File: config.mk
export PLATFORM = asap7
export DESIGN_NAME = wb_reg_file_flat
export DESIGN_NICKNAME = d
export VERILOG_FILES = /design/src/rtl/wb_reg_file_if.sv /design/src/rtl/wb_reg_file.sv /design/src/flat_wrapper.sv
export SDC_FILE = /design/constraint.sdc
export NUM_CORES = 2
export LEC_CHECK = 0
export BUFFER_PORTS_ARGS = -buffer_cell BUFx2_ASAP7_75t_R
export CAP_MARGIN = 20
export CELL_PAD_IN_SITES_DETAIL_PLACEMENT = 0
export CELL_PAD_IN_SITES_GLOBAL_PLACEMENT = 2
export CORE_ASPECT_RATIO = 1.2
export CORE_MARGIN = 0.75
export CORE_UTILIZATION = 35
export CORNER = BC
export CTS_BUF_LIST = BUFx4_ASAP7_75t_R
export DETAILED_ROUTE_END_ITERATION = 10
export PLACE_DENSITY_LB_ADDON = 0.1
export SLEW_MARGIN = 10
export SYNTH_ARGS = -nofsm -noshare
export SYNTH_HDL_FRONTEND = slang
export SYNTH_SLANG_ARGS = --single-unit
File: constraint.sdc
# times in ps, capacitances in fF
create_clock -name Clk -period 350 [get_ports Clk]
set_input_delay 70 -clock Clk [delete_from_list [all_inputs] [get_ports Clk]]
set_output_delay 70 -clock Clk [all_outputs]
set_load 5 [all_outputs]
File: src/rtl/wb_reg_file_if.sv
// Write-back bundle and decode read ports of the register file.
// master: MEM/WB stage plus decode (drives the commit bundle and the read indices).
// slave:  wb_reg_file (returns read data, the selected write-back data and debug state).
interface wb_reg_file_if #(
   parameter int CNT_W = 16
);
   logic [1:0]       WB_WB;
   logic [31:0]      RD_WB;
   logic [31:0]      ADDR_WB;
   logic [4:0]       WN_WB;
   logic [4:0]       RN1;
   logic [4:0]       RN2;
   logic [31:0]      RD1;
   logic [31:0]      RD2;
   logic [31:0]      WD_WB;
   logic [31:0]      Dirty;
   logic [CNT_W-1:0] WCount;

   modport master (
      output WB_WB, RD_WB, ADDR_WB, WN_WB, RN1, RN2,
      input  RD1, RD2, WD_WB, Dirty, WCount
   );

   modport slave (
      input  WB_WB, RD_WB, ADDR_WB, WN_WB, RN1, RN2,
      output RD1, RD2, WD_WB, Dirty, WCount
   );
endinterface

File: src/rtl/wb_reg_file.sv
// Write-back stage register file: selects write-back data, commits it into a
// 32 x 32 architectural register file (r0 hardwired to zero), serves two
// combinational decode read ports, and keeps a written-since-reset mask and
// a saturating commit counter.
// Optional feature: define WB_BYPASS_EN to forward the value being committed
// to a read port that addresses the same (nonzero) register in the same cycle.
module wb_reg_file #(
   parameter int NREG  = 32,
   parameter int CNT_W = 16
) (
   input logic            Clk,
   input logic            Rst,
   wb_reg_file_if.slave   bus
);

   logic [31:0]      regs [NREG];
   logic [NREG-1:0]  dirty;
   logic [CNT_W-1:0] wcount;
   logic [31:0]      wd;
   logic             commit;
   logic             bypass1;
   logic             bypass2;

   // Write-back data select and commit qualification; r0 writes and reset cycles never commit.
   always_comb begin
      wd     = bus.WB_WB[0] ? bus.RD_WB : bus.ADDR_WB;
      commit = bus.WB_WB[1] && (bus.WN_WB != 5'd0) && !Rst;
   end

   // Same-cycle forwarding decision per read port; commit already excludes r0 and reset.
   always_comb begin
`ifdef WB_BYPASS_EN
      bypass1 = commit && (bus.RN1 == bus.WN_WB);
      bypass2 = commit && (bus.RN2 == bus.WN_WB);
`else
      bypass1 = 1'b0;
      bypass2 = 1'b0;
`endif
   end

   // Register array update: reset clears everything and wins over a simultaneous commit.
   always_ff @(posedge Clk) begin
      if (Rst) begin
         for (int i = 0; i < NREG; i++) begin
            regs[i] <= '0;
         end
      end else if (commit) begin
         regs[bus.WN_WB] <= wd;
      end
   end

   // Written-since-reset mask; bit 0 can never be set because r0 never commits.
   always_ff @(posedge Clk) begin
      if (Rst) begin
         dirty <= '0;
      end else if (commit) begin
         dirty[bus.WN_WB] <= 1'b1;
      end
   end

   // Saturating commit counter: holds at all-ones instead of wrapping.
   always_ff @(posedge Clk) begin
      if (Rst) begin
         wcount <= '0;
      end else if (commit && (wcount != {CNT_W{1'b1}})) begin
         wcount <= wcount + 1'b1;
      end
   end

   // Read ports: r0 reads as zero, otherwise forwarded data or array contents.
   always_comb begin
      if (bus.RN1 == 5'd0) begin
         bus.RD1 = '0;
      end else if (bypass1) begin
         bus.RD1 = wd;
      end else begin
         bus.RD1 = regs[bus.RN1];
      end
      if (bus.RN2 == 5'd0) begin
         bus.RD2 = '0;
      end else if (bypass2) begin
         bus.RD2 = wd;
      end else begin
         bus.RD2 = regs[bus.RN2];
      end
   end

   assign bus.WD_WB  = wd;
   assign bus.Dirty  = dirty;
   assign bus.WCount = wcount;

endmodule

File: src/flat_wrapper.sv
// flat-port wrapper written by rule: the top's interface ports become plain ports
module wb_reg_file_flat 
#(
   parameter int NREG  = 32,
   parameter int CNT_W = 16
)
  (Clk, Rst, bus_WB_WB, bus_RD_WB, bus_ADDR_WB, bus_WN_WB, bus_RN1, bus_RN2, bus_RD1, bus_RD2, bus_WD_WB, bus_Dirty, bus_WCount);
  wb_reg_file_if #(.CNT_W(CNT_W)) bus_i ();
  input logic Clk;
  input logic Rst;
  input wire logic [$bits(bus_i.WB_WB)-1:0] bus_WB_WB;
  input wire logic [$bits(bus_i.RD_WB)-1:0] bus_RD_WB;
  input wire logic [$bits(bus_i.ADDR_WB)-1:0] bus_ADDR_WB;
  input wire logic [$bits(bus_i.WN_WB)-1:0] bus_WN_WB;
  input wire logic [$bits(bus_i.RN1)-1:0] bus_RN1;
  input wire logic [$bits(bus_i.RN2)-1:0] bus_RN2;
  output wire logic [$bits(bus_i.RD1)-1:0] bus_RD1;
  output wire logic [$bits(bus_i.RD2)-1:0] bus_RD2;
  output wire logic [$bits(bus_i.WD_WB)-1:0] bus_WD_WB;
  output wire logic [$bits(bus_i.Dirty)-1:0] bus_Dirty;
  output wire logic [$bits(bus_i.WCount)-1:0] bus_WCount;
  assign bus_i.WB_WB = bus_WB_WB;
  assign bus_i.RD_WB = bus_RD_WB;
  assign bus_i.ADDR_WB = bus_ADDR_WB;
  assign bus_i.WN_WB = bus_WN_WB;
  assign bus_i.RN1 = bus_RN1;
  assign bus_i.RN2 = bus_RN2;
  assign bus_RD1 = bus_i.RD1;
  assign bus_RD2 = bus_i.RD2;
  assign bus_WD_WB = bus_i.WD_WB;
  assign bus_Dirty = bus_i.Dirty;
  assign bus_WCount = bus_i.WCount;
  wb_reg_file #(.NREG(NREG), .CNT_W(CNT_W)) u_core (.Clk(Clk), .Rst(Rst), .bus(bus_i));
endmodule
[After elaboration in Yosys (flattened, before gate mapping)]
Memories as Yosys holds them, arrays and structs flattened.
Index checks and enable logic that the tools add are counted.
Word-level totals
  input bits: 83
  register bits after elaboration: 48
  RAM bits: 1024
  word-level logic and storage cells: 30
  memories kept: 1
Operators by class
  bitwise operators: 1
  equality and inequality tests: 1
  reductions and logical operators: 9
  add/subtract/negate cells: 1
  muxes and demuxes: 13
  magnitude comparators: 2
Memories
  u_core.regs: words 32, bits a word 32, read ports 2, clocked after Yosys merged registers in 0, write ports 32, line wb_reg_file.sv:16  | logic [31:0] regs [NREG];
Operator list (number)
  2-to-1 mux 32 bit: 4
  bitwise OR 32 bit: 1
  OR reduction 32 bit: 1
  adder 16 x 1 -> 16 bit, second input constant: 1
  != test 16 bit, second input constant: 1
  logical NOT 5 bit: 2
  2-to-1 mux 1 bit: 7
  < comparator 5 x 6 -> 1 bit, second input constant: 1
  demux 1 bit (select 5 bit): 1
  greater-or-equal comparator 5 x 1 -> 1 bit, second input constant: 1
  2-to-1 mux 5 bit: 1
  nonzero test 5 bit: 1
  logical AND 1 bit: 4
  logical NOT 1 bit: 1

[Depth between registers and ports, before layout]
  word-level depth: 8
  gate-level depth with buffers: 9
  gate-level depth less buffers: 5

[Least setup slack after synthesis]
No wires, ideal clock.
  path type: input -> output
  start: in bus_RN2[0]
  end: out bus_RD2[13]
  path slack: 24.5 ps
  stages: 8
  required time: 280.0 ps
  arrival: 255.5 ps
  cells stage by stage: BUFx2 BUFx2 BUFx2 BUFx2 BUFx2 OA211x2 OA211x2 OA31x2
Between the ends
  word-level cells in the longest chain between the ends: 2
  elaborated cells on any way between the ends: 3
  those cells by class: mux (1); reduce/logical (1); memory (1)
Ends and longest elaborated chain
  from (decl): line flat_wrapper.sv:16  | input wire logic [$bits(bus_i.RN2)-1:0] bus_RN2;
  memory read (32 x 32 bit) / logical NOT 5 bit (equally long branches)
  2-to-1 mux 32 bit (*): line wb_reg_file.sv:79  | if (bus.RN2 == 5'd0) begin
  to (decl): line flat_wrapper.sv:18  | output wire logic [$bits(bus_i.RD2)-1:0] bus_RD2;
Mark *: on every way between the ends. The rest lies on a longest branch, timed or not.

[Worst setup path in the final report]
  start: in bus_RN2[2]
  end: out bus_RD2[25]
The elaborated chain is that of the path after synthesis.

==> summary.md <==
| Metric | Value |
|---|---|
| Status | `finished, violations left` |
| Failing checks | `setup timing` |
| Setup crit start kind | `input pin` |
| Final Hold Vio Count | `0` |
| Mapped Avg Cell Area | `approximately 0.12 um^2` |
| Antenna cells | `0` |
| Leakage power total | `about 740 nW` |
| Max Slew Vio Count | `0` |
| Hold Crit Start | `bus_WB_WB[1]` |
| I/O pin total | `~230` |
| Combinational family with the most area after synthesis | `compound AO/OA/AOI/OAI gates` |
| Synth Cell Area | `912 um^2` |
| Initial Utilization | `35.2%` |
| Unique cell type count in the Yosys netlist | `33` |
| Hold WS | `between 20 and 25 ps` |
| Area Growth Syn to Fin | `11.5%` |
| R2r endpoint | `u_core.bus.WCount[0]` |
| Top-count cell post-synth | `OA21x2` |
| TritonCTS Buffers | `between 150 and 200` |
| Worst hold path type | `in2reg` |
| Adder-Cell Fraction of Synth Area | `0%` |
| Nets | `7884` |
| Pre-Repair DR Iteration Count | `4` |
| All-Layer GR Usage | `between 10% and 20%` |
| GRT overflow | `0` |
| Placed inst area | `between 900 and 1000 um^2` |
| Mean routed wirelength per cell | `4.11 um` |
| Max_cap viols | `0` |
| Area leader, netlist | `DFFHQNx1` |
| Pwr/cell area | `roughly 10000 nW/um^2` |
| Ranking of synthesized cells by area | `DFFHQNx1 33%, OAI21x1 13%, OA21x2 12%, OA211x2 9.7%, NAND2x1 7.7%` |
| VDD IR max | `around 2.5 mV` |
| Drc violations | `0` |
| Core area | `approximately 2600 um^2` |
| Flops & latches, synth | `1040` |
| Clk slew on worst S/H paths | `approximately 13 ps` |
| Antenna-violating nets left | `0` |
| TritonCTS clock tree | `done` |
| CP endpoint kind | `output pin` |
| Port buffer count | `between 200 and 250` |
| Number of global-route vias before repair | `roughly 64000` |
| CTS sink cnt | `between 1000 and 1500` |
| DRT Wirelength | `between 30000 and 40000 um` |
| Share of cells above drive strength 1 | `46.3%` |
| Simple-gate portion of the synthesized area | `14.1%` |
| WS Path Type | `in2out` |
| Hold depth | `4` |
| Final Core Density | `about two fifths` |
| Endpoints failing setup | `63` |
| Die width | `just under 50 um` |
| Worst setup margin | `-30.0 ps` |
| Reg-to-reg slack, setup | `roughly 74 ps` |
| R2R cell count | `5` |
| CTS Root Cell | `BUFx4` |
| Final Wtd Congestion | `roughly 0.6` |
| Area share of the largest cell type after synthesis | `33.2%` |
| Final HPWL DP | `24000 um` |
| Routed via count | `approximately 76000` |
| Largest net degree at the start of global routing | `slightly below 90` |
| Starting DRC count in detailed routing | `between 1500 and 2000` |
| CTS HTree Levels | `4` |
| Synth Instances | `around 7300` |
| Die height | `around 57 um` |
| Fmax | `roughly 2600 MHz` |
| Clk_skew | `2.33 ps` |
| Vias/cell | `9.01` |
| RSZ-0062 raised after global routing | `true` |
| Seq/Total Area, Yosys | `between 30% and 40%` |
| Clk buf depth | `4` |
| Required @ worst endpoint | `between 200 and 300 ps` |
| Worst R2R Start | `u_core.bus.WCount[1]` |
| Tcrit/Tclk final | `109%` |
| List of most frequent post-synthesis cells | `1057 x OA21x2, 1040 x DFFHQNx1, 1034 x OAI21x1` |
| Worst path arrival time | `slightly above 300 ps` |
| Async SR Flop Fraction | `0%` |
| Syn Nets | `approximately 7400` |
| # rows | `206` |
| Hold EP | `u_core.bus.WCount[15]` |
| Final Cell Area | `1020 um^2` |
| Post-synthesis xor/xnor area fraction | `0.0352%` |
| Post-layout min period | `380 ps` |
| Worst skew pair latency | `between 100 and 150 ps` |
| Global-route wire length before repair | `46500 um` |
| Top FF cell, synth | `DFFHQNx1` |
| Worst Max-Slew Pin Slew | `approximately 280 ps` |
| Total die area | `around 2800 um^2` |
| Slew Limit Headroom | `12.6%` |
| Ys Warns | `1` |
| Post-synthesis compound-gate area fraction | `a little over two fifths` |
| Critical Path Fanout Max | `21` |
cells in the final DEF, fill, tap and decap left out, drive strengths merged:
cell type  instances
OA31              16
NOR3               2
AO21             257
OR5                5
AO33              17
AND2             220
AO31              33
OR3              193
OA211            760
AO221             32
AOI211            45
AND3             119
OR2               24
AND4               4
OR4               79
OA221             32
OA22               1
OA21            1057
INV              619
XNOR2              2
OAI21           1034
AOI21             30
AOI221            66
AOI22             15
BUF             1421
DFFHQN          1040
NAND2            799
NAND3              1
NOR2               9
power by group:
group | leakage (nW) | switching [mW] | internal, mW
Clock | 23.5 | 1.82 | 2.00
Combinational | 543 | 1.16 | 0.845
Sequential | 172 | 0.0586 | 4.57
Total | 738 | 3.04 | 7.41
stage by stage:
step           setup TNS, ps  std cells  setup slack (ps)  power, mW
4_1_cts                -1483       8401             -35.0       10.5
2_1_floorplan              0       7310              24.5       6.16
5_1_grt                -1644       8448             -35.7       10.7
3_5_place_dp            -768       7859             -21.6       6.69
6_report               -1001       8448             -30.0       10.5
3_3_place_gp            -822       7859             -24.4       6.68
layer usage:
layer | wire, um | GRT usage (%) | vias up
M1 | - | - | 26700
M5 | 1010 | 2.91 | 2
M4 | 2550 | 2.92 | 579
M6 | 0 | 0 | 0
M3 | 18000 | 32.0 | 4048
M7 | 0 | 0 | -
M2 | 13200 | 32.0 | 44800
area by class of cell:
class / count / area (um^2)
Sequential cell: 1040 / 303
Clock inverter: 39 / 2.27
Multi-Input combinational cell: 4852 / 524
Inverter: 580 / 25.6
Tap cell: 516 / 15.0
Clock buffer: 292 / 29.8
Timing Repair Buffer: 1129 / 117
Fill cell: 13100 / 1570
worst max-delay path by stage:
stage	start	endpoint	slack [ps]	cells after the start
finish	bus_RN2[2]	bus_RD2[25]	-30	8
global route	u_core.regs[5][28]	bus_RD2[28]	-36	6
CTS	u_core.regs[13][28]	bus_RD2[28]	-35	6
detailed placement	bus_RN2[1]	bus_RD2[31]	-22	9
global placement	bus_RN2[1]	bus_RD2[31]	-24	9
floorplan	bus_RN2[0]	bus_RD2[13]	25	8
cells by family (layout without fill, tap and decap cells):
family | after synthesis | count (layout)
flip-flops | 1040 | 1040
AO/OA/AOI/OAI | 3395 | 3395
XOR/XNOR | 2 | 2
buffers and inverters | 1418 | 2040
AND/OR/NAND/NOR | 1455 | 1455
registers in the layout, summed over array words and instances, names as in the netlist:
register and cells:
u_core.bus.WCount 16, u_core.regs 992, u_core.bus.Dirty 32
critical path: stages:
cell and delay (ps):
BUFx2 20, BUFx6f 23, AND2x2 19, BUFx6f 15, AOI221x1 33, AO221x1 34
OA31x2 27, BUFx6f 17
repair_timing:
| action | 4_1_cts | 5_1_grt |
|---|---|---|
| setup endpoints to repair | 64 | 64 |
| pin swaps | 243 | 122 |
| endpoints found under the hold margin | 22 | 0 |
| hold buffers | 5 | 0 |
| gates cloned | 0 | 1 |
| setup buffers | 206 | 46 |
| gates resized for setup | 186 | 37 |
No activity file was read; power rests on OpenSTA's default activity.
